### src/rtl/risc_v_mike_mmio_timer.sv
// risc_v_mike_mmio_timer: MMIO prescaled 32-bit timer with compare match, overflow and level irq
module risc_v_mike_mmio_timer #(
  parameter logic [31:0] BASE_ADDR = 32'hFFFF0040
) (
  input  logic        clk,
  input  logic        rst,
  input  logic [31:0] data_mmio_addr,
  input  logic        data_mmio_wr_addr_val,
  input  logic        data_mmio_rd_addr_val,
  input  logic [31:0] data_mmio_wr_data,
  output logic [31:0] data_mmio_rd_data,
  output logic        data_mmio_hit,
  output logic        timer_irq
);
  logic [3:0]  r_ctrl;
  logic [31:0] r_prescale;
  logic [31:0] r_pcnt;
  logic [31:0] r_count;
  logic [31:0] r_compare;
  logic [1:0]  r_status;
  logic [2:0]  w_off;
  logic        w_wr;
  logic        w_wr_ctrl;
  logic        w_wr_prescale;
  logic        w_wr_count;
  logic        w_wr_compare;
  logic        w_wr_status;
  logic        w_tick;
  logic        w_eval;
  logic        w_match;
  logic        w_ovf;
  logic        w_unused;
  assign w_unused      = &{1'b0, data_mmio_addr[1:0]};
  assign data_mmio_hit = data_mmio_addr[31:5] == BASE_ADDR[31:5];
  assign w_off         = data_mmio_addr[4:2];
  assign w_wr          = data_mmio_wr_addr_val & data_mmio_hit;
  assign w_wr_ctrl     = w_wr && w_off == 3'd0;
  assign w_wr_prescale = w_wr && w_off == 3'd1;
  assign w_wr_count    = w_wr && w_off == 3'd2;
  assign w_wr_compare  = w_wr && w_off == 3'd3;
  assign w_wr_status   = w_wr && w_off == 3'd4;
  // A software COUNT write suppresses match/overflow evaluation for that tick.
  assign w_tick  = r_ctrl[0] && r_pcnt == r_prescale;
  assign w_eval  = w_tick && !w_wr_count;
  assign w_match = w_eval && r_count == r_compare;
  assign w_ovf   = w_eval && r_count != r_compare && &r_count;
  assign timer_irq = r_ctrl[2] & |r_status;
  // Zero-latency read mux; unselected or reserved offsets read as zero.
  always_comb begin
    data_mmio_rd_data = !(data_mmio_rd_addr_val && data_mmio_hit) ? 32'h0 :
                        w_off == 3'd0 ? {28'h0, r_ctrl} :
                        w_off == 3'd1 ? r_prescale :
                        w_off == 3'd2 ? r_count :
                        w_off == 3'd3 ? r_compare :
                        w_off == 3'd4 ? {30'h0, r_status} : 32'h0;
  end
  // Register state: software writes take priority over hardware updates, except that hardware status sets beat W1C.
  always_ff @(posedge clk) begin
    if (rst) begin
      r_ctrl     <= 4'h0;
      r_prescale <= 32'h0;
      r_pcnt     <= 32'h0;
      r_count    <= 32'h0;
      r_compare  <= 32'hFFFFFFFF;
      r_status   <= 2'b00;
    end else begin
      r_pcnt     <= (!r_ctrl[0] || w_wr_prescale || w_wr_count || w_tick) ? 32'h0 : r_pcnt + 32'd1;
      r_ctrl     <= w_wr_ctrl ? data_mmio_wr_data[3:0] : (w_match && r_ctrl[3]) ? (r_ctrl & 4'b1110) : r_ctrl;
      r_prescale <= w_wr_prescale ? data_mmio_wr_data : r_prescale;
      r_compare  <= w_wr_compare ? data_mmio_wr_data : r_compare;
      r_count    <= w_wr_count ? data_mmio_wr_data : (w_match && r_ctrl[1]) ? 32'h0 : w_tick ? r_count + 32'd1 : r_count;
      r_status   <= (r_status & ~(w_wr_status ? data_mmio_wr_data[1:0] : 2'b00)) | {w_ovf, w_match};
    end
  end
endmodule

### config.mk
export PLATFORM = ihp-sg13g2
export DESIGN_NAME = risc_v_mike_mmio_timer
export DESIGN_NICKNAME = d
export VERILOG_FILES = /design/src/rtl/risc_v_mike_mmio_timer.sv
export SDC_FILE = /design/constraint.sdc
export NUM_CORES = 1
export LEC_CHECK = 0
export BUFFER_PORTS_ARGS = -buffer_cell sg13g2_buf_2
export CAP_MARGIN = 20
export CORE_MARGIN = 24
export CORE_UTILIZATION = 62
export CTS_BUF_LIST = sg13g2_buf_8
export CTS_CLUSTER_DIAMETER = 100
export CTS_CLUSTER_SIZE = 7
export DETAILED_ROUTE_END_ITERATION = 8
export PLACE_DENSITY_LB_ADDON = 0.3
export SYNTH_ARGS = -nofsm -noshare
export SYNTH_HDL_FRONTEND = slang
export SYNTH_SLANG_ARGS = --single-unit
### constraint.sdc
create_clock -name clk -period 2.2 [get_ports clk]
set_input_delay 0.22 -clock clk [delete_from_list [all_inputs] [get_ports clk]]
set_output_delay 0.22 -clock clk [all_outputs]
set_load 0.005 [all_outputs]
==> reports/metrics.csv, run 1 <==
metric,value,unit
status,"finished, violations left",
failing checks,max-fanout violations,
Clock Skew,0.008382,ns
max-fanout violation count,1,
total track usage,0.1156,
Die Height,206.6,um
cell count after synthesis,1008,
pins over their slew limit,0,
worst path arrival time,1.85,ns
critical register-to-register path endpoint,r_count[26],
share of post-route cells with drive strength above 1,0.1300,
Worst path max stage delay,0.30,ns
DRC,0,
r2r startpoint,r_prescale[7],
Worst Setup End Kind,primary output,
# Taps,0,
drt wl/cell,28.51,um
syn avg cell area,15.48,um^2
clk root buf,buf_8,
crit-path cells,buf_2 > or4_1 > nor4_2 > nand4_1 > inv_1 > and2_1 > nand2b_1 > buf_1 > nor2_1 > buf_2,
Starting DRT DRC Count,610,
Worst Setup Start Kind,input pin,
post-CTS sizing,0,
GRT overflow,0,
Routed Antenna Nets,0,
Metal4 wire length,2742,um
crit path max-delay cell type,nand4_1,
pwr dens,317.6,nW/um^2
fin crit share,0.9393,
synthesis-to-layout area growth,19.00,%
Die Span X,206.6,um
DR pass1 iterations,5,
number of distinct library cells after synthesis,35,
Hold Path End,r_prescale[0],
largest net degree at the start of global routing,17,
final worst slack,0.1336,ns
vias in the first global route,7931,
Synth Cell Area,15600,um^2
Skew-Pair Late Insertion Delay,0.30,ns
hold-fix buffers at CTS,0,
Worst-path clk slew,0.02,ns
number of port buffers,99,
row count,41,
TritonCTS clock tree,built,
Hold Slack,0.1138,ns
Synth Warn #,1,
clock sink count,134,
"flops & latches, synth",134,
DPL Wire Length,30000,um
Via Count,8071,
initial core utilization,0.6356,
Fmax,0.4839,GHz
hold depth,3,
Metal3 WL,15560,um
largest fanout on the critical path,8,
worst hold path type,input pin to flip-flop,
Setup Buffers After CTS,0,
Rel. slew slack,0.8109,
Peak VDD IR,9.425,mV
reg2reg path depth,9,
Num CTS Buffers,49,
reg2reg setup slack,0.37,ns
leak pwr,488.2,nW
die area,42700,um^2
first-pass GRT wire length,55690,um
CTS Buffer Depth,3,
ant diodes,0,
core area,24550,um^2
vias per cell,6.208,
kind of critical path,input pin to primary output,
Max-Cap Viols,0,
setup TNS,0,ns
routed length on Metal2,18570,um
pre-CTS WS,0.1720,ns
CP Data Required Time,1.98,ns
fillers,1072,
# nets final,1364,
min Tclk post-route,2.066,ns
worst min-delay path startpoint,data_mmio_wr_data[0],
Post-Route WL,37070,um
cell mode on critical path,buf_2,
register area share after synthesis,0.4207,
Main synth FF type,dfrbpq_1,
RSZ-0062 raised after global routing,false,
Final Setup Violations,0,
Least-Margin Pin Slew,0.4741,ns
H-tree levels,5,
initial antenna violation count,0,
count of final hold-check violations,0,
I/O pin count,102,
GPL Wtd Cong,0.5339,
stage by stage:
step	cell area, um^2	total power [W]	instances	util
2_1_floorplan	16570	0.003365	1141	-
3_3_place_gp	17380	0.003452	1245	0.7080
3_5_place_dp	17380	0.003455	1245	0.7080
4_1_cts	18570	0.005881	1300	0.7564
5_1_grt	18570	0.006036	1300	0.7564
6_report	18570	0.005898	1300	0.7564
cells in the final DEF (no fill, tap or decap), types with 27 or more instances in the layout:
cell type,n
xor2_1,72
nor3_1,27
a21oi_1,74
or2_1,34
mux2_1,61
nor2_1,92
xnor2_1,27
buf_2,105
inv_1,28
buf_8,50
nand2_1,99
o21ai_1,54
a22oi_1,43
tiehi,134
buf_1,96
dfrbpq_1,134
cell families after synthesis:
kind of cell	after synthesis	share of synthesized area
buffers and inverters	122	0.06477
other	1	0.0004652
XOR/XNOR	99	0.09210
multiplexers	63	0.07582
flip-flops	134	0.4207
AND/OR/NAND/NOR	405	0.2301
AO/OA/AOI/OAI	184	0.1160
Yosys cell counts, types with 2 or more instances:
library cell | instances | area (um^2)
dfrbpq_1 | 134 | 6564
nand2_1 | 99 | 718.5
nor2_1 | 92 | 667.7
a21oi_1 | 74 | 671.3
xor2_1 | 72 | 1045
mux2_1 | 61 | 1107
o21ai_1 | 54 | 489.9
buf_1 | 47 | 341.1
buf_2 | 47 | 426.4
a22oi_1 | 43 | 466.5
or2_1 | 34 | 308.4
nor3_1 | 27 | 244.9
xnor2_1 | 27 | 391.9
nand4_1 | 25 | 272.2
nand3_1 | 24 | 217.7
and2_1 | 22 | 199.6
inv_1 | 22 | 119.8
nor4_1 | 22 | 239.5
nor2b_1 | 21 | 190.5
and3_1 | 9 | 114.3
a221oi_1 | 8 | 116.1
nand2b_1 | 6 | 54.43
nand3b_1 | 5 | 63.50
a21o_1 | 4 | 50.80
and4_1 | 4 | 58.06
buf_8 | 4 | 94.35
nor3_2 | 4 | 65.32
nor4_2 | 4 | 87.09
nor2_2 | 3 | 32.66
or4_1 | 3 | 43.55
buf_4 | 2 | 29.03
mux4_1 | 2 | 76.20
worst max-delay path: cells and delay by family:
| kind | cells | cell delay [ns] |
|---|---|---|
| buffers and inverters | 4 | 0.44 |
| and+or+nand+nor | 6 | 1.19 |
state kept, by name, summed over array words and instances, names as in the netlist:
signal and flops:
r_compare 32, r_count 32, r_pcnt 32, r_prescale 32, r_ctrl 4, r_status 2
metal layers:
| layer | global-route usage | share of wire | up-vias |
|---|---|---|---|
| Metal1 | - | - | 4014 |
| Metal2 | 0.2842 | 0.50 | 3607 |
| Metal3 | 0.1780 | 0.42 | 424 |
| Metal4 | 0.01176 | 0.074 | 26 |
| Metal5 | 0.0007432 | 0.0053 | - |
worst max path at each step:
stage,from,end,slack (ns),cells after the start
2_1_floorplan,data_mmio_addr[10],r_compare[10],0.68,10
3_3_place_gp,data_mmio_addr[10],data_mmio_rd_data[24],0.22,10
3_5_place_dp,data_mmio_addr[10],data_mmio_rd_data[2],0.17,10
4_1_cts,data_mmio_addr[10],data_mmio_rd_data[7],0.17,10
5_1_grt,data_mmio_addr[10],data_mmio_rd_data[2],0.03,10
6_report,data_mmio_addr[10],data_mmio_rd_data[7],0.13,10
cell type report:
| class | instances | area [um^2] | area share |
|---|---|---|---|
| Timing Repair Buffer | 204 | 1702 | 0.09166 |
| Tie cell | 134 | 972.5 | 0.05237 |
| Clock inverter | 6 | 32.66 | 0.001759 |
| Sequential cell | 134 | 6565 | 0.3535 |
| Inverter | 22 | 119.8 | 0.006449 |
| Clock buffer | 49 | 1156 | 0.06224 |
| Multi-Input combinational cell | 751 | 8021 | 0.4320 |
where the power goes:
| part | switching [W] | internal [W] | total [W] |
|---|---|---|---|
| combinational | 0.000138 | 0.0000788 | 0.000217 |
| sequential | 0.00000424 | 0.00322 | 0.00323 |
| clock | 0.000820 | 0.00163 | 0.00245 |
Power figures use the tool's default switching activity.
==> inputs of run 2 (changes only) <==
BUFFER_PORTS_ARGS = default   (was -buffer_cell sg13g2_buf_2)
CTS_BUF_LIST = default   (was sg13g2_buf_8)
DONT_BUFFER_PORTS = 1   (was default)
==> run 2 against run 1 <==
  * The flow still finishes with violations (max-fanout violations)
  * Clock skew rose by 0.0024 ns
  * Cell area decreased by 0.29%
  * Register-to-register slack worse by 0.15 ns
  * Via count grew 2.2%
  * Sequential power barely moved
  * Critical endpoint is now data_mmio_rd_data[13]
  * Largest cell class unchanged
==> reports/metrics.csv, run 2 (same netlist as run 1, synthesis figures left out) <==
metric,value,unit,change
max-fanout violation count,1,,unchanged
final worst slack,0.1765,ns,was 0.1336 ns
synthesis-to-layout area growth,18.65,%,was 19.00%
largest net degree at the start of global routing,53,,was 17
Die Span X,206.6,um,unchanged
initial antenna violation count,0,,unchanged
multi-input gate area in the final layout,8021,um^2,unchanged
first-pass GRT wire length,58500,um,was 55690 um
Setup Buffers After CTS,0,,unchanged
critical register-to-register path endpoint,r_count[28],,was r_count[26]
worst path arrival time,1.80,ns,was 1.85 ns
initial core utilization,0.6356,,unchanged
placed cell areas,16230,um^2,was 17380 um^2
worst hold path type,input pin to flip-flop,,unchanged
vias in the first global route,7749,,was 7931
DPL Wire Length,27640,um,was 30000 um
number of port buffers,0,,was 99
pre-CTS WS,0.2539,ns,was 0.1720 ns
RSZ-0062 raised after global routing,false,,unchanged
CTS Buffer Depth,3,,unchanged
clk root buf,buf_8,,unchanged
ant diodes,0,,unchanged
DRC,0,,unchanged
share of post-route cells with drive strength above 1,0.05310,,was 0.1300
DR pass1 iterations,5,,unchanged
Hold Path End,r_compare[31],,was r_prescale[0]
reg2reg path depth,8,,was 9
FF+latch area,6565,um^2,unchanged
total track usage,0.1246,,was 0.1156
failing checks,max-fanout violations,,unchanged
Clock Skew,0.01077,ns,was 0.008382 ns
Via Count,8250,,was 8071
pins over their slew limit,0,,unchanged
Rel. slew slack,0.8439,,was 0.8109
worst min-delay path startpoint,data_mmio_addr[2],,was data_mmio_wr_data[0]
pwr dens,352.4,nW/um^2,was 317.6 nW/um^2
Post-Route WL,41090,um,was 37070 um
fin crit share,0.9198,,was 0.9393
row count,41,,unchanged
Hold Slack,0.01705,ns,was 0.1138 ns
reg2reg setup slack,0.22,ns,was 0.37 ns
count of final hold-check violations,0,,unchanged
grt Metal4 use,0.02092,,was 0.01176
leak pwr,505.0,nW,was 488.2 nW
post-CTS sizing,0,,unchanged
Final Setup Violations,0,,unchanged
clock sink count,134,,unchanged
I/O pin count,102,,unchanged
# Taps,0,,unchanged
Skew-Pair Late Insertion Delay,0.38,ns,was 0.30 ns
CP Data Required Time,1.98,ns,about the same
vias per cell,6.740,,was 6.208
largest fanout on the critical path,8,,unchanged
TritonCTS clock tree,built,,unchanged
Die Height,206.6,um,unchanged
Fmax,0.4942,GHz,was 0.4839 GHz
drt wl/cell,33.57,um,was 28.51 um
Routed Antenna Nets,0,,unchanged
Starting DRT DRC Count,770,,was 610
Peak VDD IR,6.197,mV,was 9.425 mV
GRT busiest layer,Metal2,,unchanged
Metal2 usage,0.3063,,was 0.2842
setup TNS,0,ns,unchanged
hold depth,2,,was 3
# nets final,1288,,was 1364
Worst-path clk slew,0.02,ns,about the same
most frequent cells in the layout,"134 x dfrbpq_1, 134 x tiehi, 99 x nand2_1",,"was 134 x dfrbpq_1, 134 x tiehi, 105 x buf_2"
Worst Setup Start Kind,input pin,,unchanged
core area,24550,um^2,unchanged
Worst Setup End Kind,primary output,,unchanged
Num CTS Buffers,49,,unchanged
GPL Wtd Cong,0.5194,,was 0.5339
H-tree levels,5,,unchanged
final instance area,18510,um^2,was 18570 um^2
die area,42700,um^2,unchanged
fillers,1016,,was 1072
GRT overflow,0,,unchanged
status,"finished, violations left",,unchanged
min Tclk post-route,2.024,ns,was 2.066 ns
Least-Margin Pin Slew,0.3914,ns,was 0.4741 ns
hold-fix buffers at CTS,38,,was 0
r2r startpoint,r_compare[27],,was r_prescale[7]
kind of critical path,input pin to primary output,,unchanged
Max-Cap Viols,0,,unchanged
grt Metal3 use,0.1850,,was 0.1780
==> run 2: changes by cell type in the layout (fill, tap and decap cells not counted), sizes merged <==
| cell | delta |
|---|---|
| buf | -116 |
| dlygate4sd3 | +40 |
==> run 2: final cells by class <==
class | instances | share of cell area
inverter | 22 | 0.006468
sequential | 134 | 0.3546
clock inverter | 6 | 0.001764
tie | 134 | 0.05253
multi-input combinational | 751 | 0.4333
clock buffer | 49 | 0.08124
timing repair buffer | 128 | 0.07017
==> run 2: through the flow <==
step             util  power (W)  cells
4_1_cts        0.7490   0.006486   1209
6_report       0.7542   0.006525   1224
5_1_grt        0.7542   0.006662   1224
2_1_floorplan       -   0.003365   1141
3_3_place_gp   0.6611   0.003353   1116
3_5_place_dp   0.6611   0.003354   1116
==> run 2: worst max-delay path by stage <==
stage                            start                     to  slack (ns)  cells after the start
floorplan           data_mmio_addr[10]          r_compare[10]        0.68                     10
global placement    data_mmio_addr[10]          r_compare[14]        0.27                      8
detailed placement  data_mmio_addr[10]          r_compare[14]        0.25                      8
CTS                 data_mmio_addr[10]   data_mmio_rd_data[8]        0.28                      9
global route        data_mmio_addr[10]  data_mmio_rd_data[13]        0.06                      9
finish              data_mmio_addr[10]  data_mmio_rd_data[13]        0.18                      9
==> run 2: per-layer routing <==
layer	vias up	routed length [um]	share of wire
Metal1	3869	-	-
Metal5	-	145	0.0035
Metal4	14	4511	0.11
Metal2	3813	19310	0.47
Metal3	554	17120	0.42
==> run 2: power by group <==
part	total [W]	switching, W	internal [W]
combinational	0.000193	0.000110	0.0000830
clock	0.00310	0.000943	0.00216
sequential	0.00323	0.00000445	0.00322
==> run 2: critical path, stage by stage <==
cell and delay, ns:
or4_1 0.20, nor4_2 0.20, nand4_1 0.30, inv_1 0.09, and2_1 0.16, nand2b_1 0.14, buf_2 0.16, buf_1 0.17
nor2_1 0.16
==> inputs of run 3 (changes only) <==
BUFFER_PORTS_ARGS = -buffer_cell sg13g2_buf_2   (was default)
DONT_BUFFER_PORTS = default   (was 1)
==> run 3 against run 2 <==
  * The run still ends with max-fanout violations unresolved
  * Clock-buffer cell count unchanged
  * First-iteration DRC count decreased by 20%
  * Fmax down 4.0%
  * Cell count is 6.2% higher
  * Clock power is essentially flat
  * Register-to-register slack better by 0.13 ns
  * Core utilization rose by 1.6 points
  * Combinational power rose by 12%
  * Clock skew is 0.0047 ns lower
  * Largest cell class unchanged
==> reports/metrics.csv, run 3 (same netlist as run 1, synthesis figures left out) <==
metric,value,unit,change
status,"finished, violations left",,unchanged
failing checks,max-fanout violations,,unchanged
switching share of power,0.1642,,was 0.1620
total track usage,0.1183,,was 0.1246
core area,24550,um^2,unchanged
I/O pin count,102,,unchanged
Metal4 wire length,2841,um,was 4511 um
NetSw,0.001073,W,was 0.001057 W
min Tclk post-route,2.107,ns,was 2.024 ns
largest net degree at the start of global routing,17,,was 53
drt wl/cell,29.21,um,was 33.57 um
# Taps,0,,unchanged
Die Height,206.6,um,unchanged
# nets final,1364,,was 1288
fin crit share,0.9577,,was 0.9198
DR pass1 iterations,4,,was 5
count of final hold-check violations,0,,unchanged
RSZ-0062 raised after global routing,false,,unchanged
grt Metal4 use,0.01270,,was 0.02092
Metal2 usage,0.2932,,was 0.3063
pwr dens,345.6,nW/um^2,was 352.4 nW/um^2
Die Span X,206.6,um,unchanged
leak pwr,480.3,nW,was 505.0 nW
DPL Wire Length,30000,um,was 27640 um
most frequent cells in the layout,"134 x dfrbpq_1, 134 x tiehi, 105 x buf_2",,"was 134 x dfrbpq_1, 134 x tiehi, 99 x nand2_1"
clock sink count,134,,unchanged
Least-Margin Pin Slew,0.4683,ns,was 0.3914 ns
Seq pwr share,0.494,,was 0.495
max-fanout violation count,1,,unchanged
kind of critical path,input pin to primary output,,unchanged
Rel. slew slack,0.8132,,was 0.8439
vias per cell,6.318,,was 6.740
setup TNS,0,ns,unchanged
Fmax,0.4746,GHz,was 0.4942 GHz
ant diodes,0,,unchanged
Logic pwr share,0.033,,was 0.030
Num CTS Buffers,49,,unchanged
Metal3 WL,15820,um,was 17120 um
die area,42700,um^2,unchanged
crit-path cells,buf_2 > or4_1 > nor4_2 > nand4_1 > inv_1 > and2_1 > nand2b_1 > buf_1 > nor2_1 > buf_2,,was or4_1 > nor4_2 > nand4_1 > inv_1 > and2_1 > nand2b_1 > buf_2 > buf_1 > nor2_1
Routed Antenna Nets,0,,unchanged
clk root buf,buf_8,,unchanged
initial antenna violation count,0,,unchanged
GRT busiest layer,Metal2,,unchanged
number of port buffers,99,,was 0
FF+latch area,6565,um^2,unchanged
DRC,0,,unchanged
Peak VDD IR,10.25,mV,was 6.197 mV
worst hold path type,input pin to flip-flop,,unchanged
post-CTS sizing,0,,unchanged
GRT overflow,0,,unchanged
GPL Wtd Cong,0.5339,,was 0.5194
clock share of power,0.473,,was 0.476
Worst-path clk slew,0.02,ns,about the same
pins over their slew limit,0,,unchanged
row count,41,,unchanged
H-tree levels,5,,unchanged
Final Setup Violations,0,,unchanged
Clock Skew,0.006020,ns,was 0.01077 ns
Setup Buffers After CTS,0,,unchanged
grt Metal3 use,0.1798,,was 0.1850
multi-input gate area in the final layout,8021,um^2,unchanged
Worst Setup End Kind,primary output,,unchanged
share of post-route cells with drive strength above 1,0.1300,,was 0.05310
largest fanout on the critical path,8,,unchanged
initial core utilization,0.6356,,unchanged
Worst path max stage delay,0.30,ns,about the same
hold-fix buffers at CTS,0,,was 38
vias in the first global route,7943,,was 7749
Via Count,8214,,was 8250
Skew-Pair Late Insertion Delay,0.37,ns,was 0.38 ns
synthesis-to-layout area growth,21.23,%,was 18.65%
crit path max-delay cell type,nand4_1,,unchanged
Max-Cap Viols,0,,unchanged
final instance area,18920,um^2,was 18510 um^2
first-pass GRT wire length,56730,um,was 58500 um
CP Data Required Time,1.98,ns,about the same
fillers,1034,,was 1016
TritonCTS clock tree,built,,unchanged
CTS Buffer Depth,3,,unchanged
routed length on Metal2,19100,um,was 19310 um
Worst Setup Start Kind,input pin,,unchanged
cell mode on critical path,buf_2,,
reg2reg setup slack,0.35,ns,was 0.22 ns
worst path arrival time,1.89,ns,was 1.80 ns
Pint,0.005463,W,was 0.005468 W
Post-Route WL,37970,um,was 41090 um
placed cell areas,17380,um^2,was 16230 um^2
Starting DRT DRC Count,615,,was 770
## run 3: cell types whose count changed in the layout (fill, tap and decap cells not counted), sizes merged
cell,delta
buf,+116
dlygate4sd3,-40
## run 3: layer usage
metal | vias up | share of wire
Metal3 | 455 | 0.42
Metal1 | 4015 | -
Metal2 | 3720 | 0.50
Metal4 | 24 | 0.075
Metal5 | - | 0.0057
## run 3: final timing paths
path,to,cells after the start,startpoint
worst max-delay path,data_mmio_rd_data[7],10,data_mmio_addr[10]
worst max register to register,r_count[26],9,r_prescale[27]
worst min register to register,r_ctrl[2],2,r_ctrl[2]
worst min-delay path,r_prescale[0],3,data_mmio_wr_data[0]
## run 3: cell type report
cell class	instances	share of cell area
clock buffer	49	0.07951
clock inverter	6	0.001726
inverter	22	0.006330
multi-input combinational	751	0.4240
sequential	134	0.3470
tie	134	0.05141
timing repair buffer	204	0.08997
## run 3: metrics by stage
stage / power (W) / cells / utilization / worst slack, ns / hold slack [ns]
after global placement: 0.003452 / 1245 / 0.7080 / 0.2240 / 0.3104
final: 0.006537 / 1300 / 0.7706 / 0.09307 / 0.04563
after detailed placement: 0.003455 / 1245 / 0.7080 / 0.1720 / 0.3118
after floorplan: 0.003365 / 1141 / - / 0.6825 / 0.2899
after global routing: 0.006677 / 1300 / 0.7706 / 0.01987 / 0.03379
after CTS: 0.006521 / 1300 / 0.7706 / 0.1655 / 0.02680
## run 3: critical path, delay by kind of cell
family        cells  cell delay (ns)
simple gates      6             1.20
buf+inv           4             0.45
## run 3: power groups by stage
stage,sequential (W),combinational [W],clock [W]
floorplan,0.00325,0.000117,0
global placement,0.00325,0.000200,0
detailed placement,0.00325,0.000203,0
CTS,0.00323,0.000206,0.00309
global route,0.00323,0.000235,0.00322
finish,0.00323,0.000217,0.00309
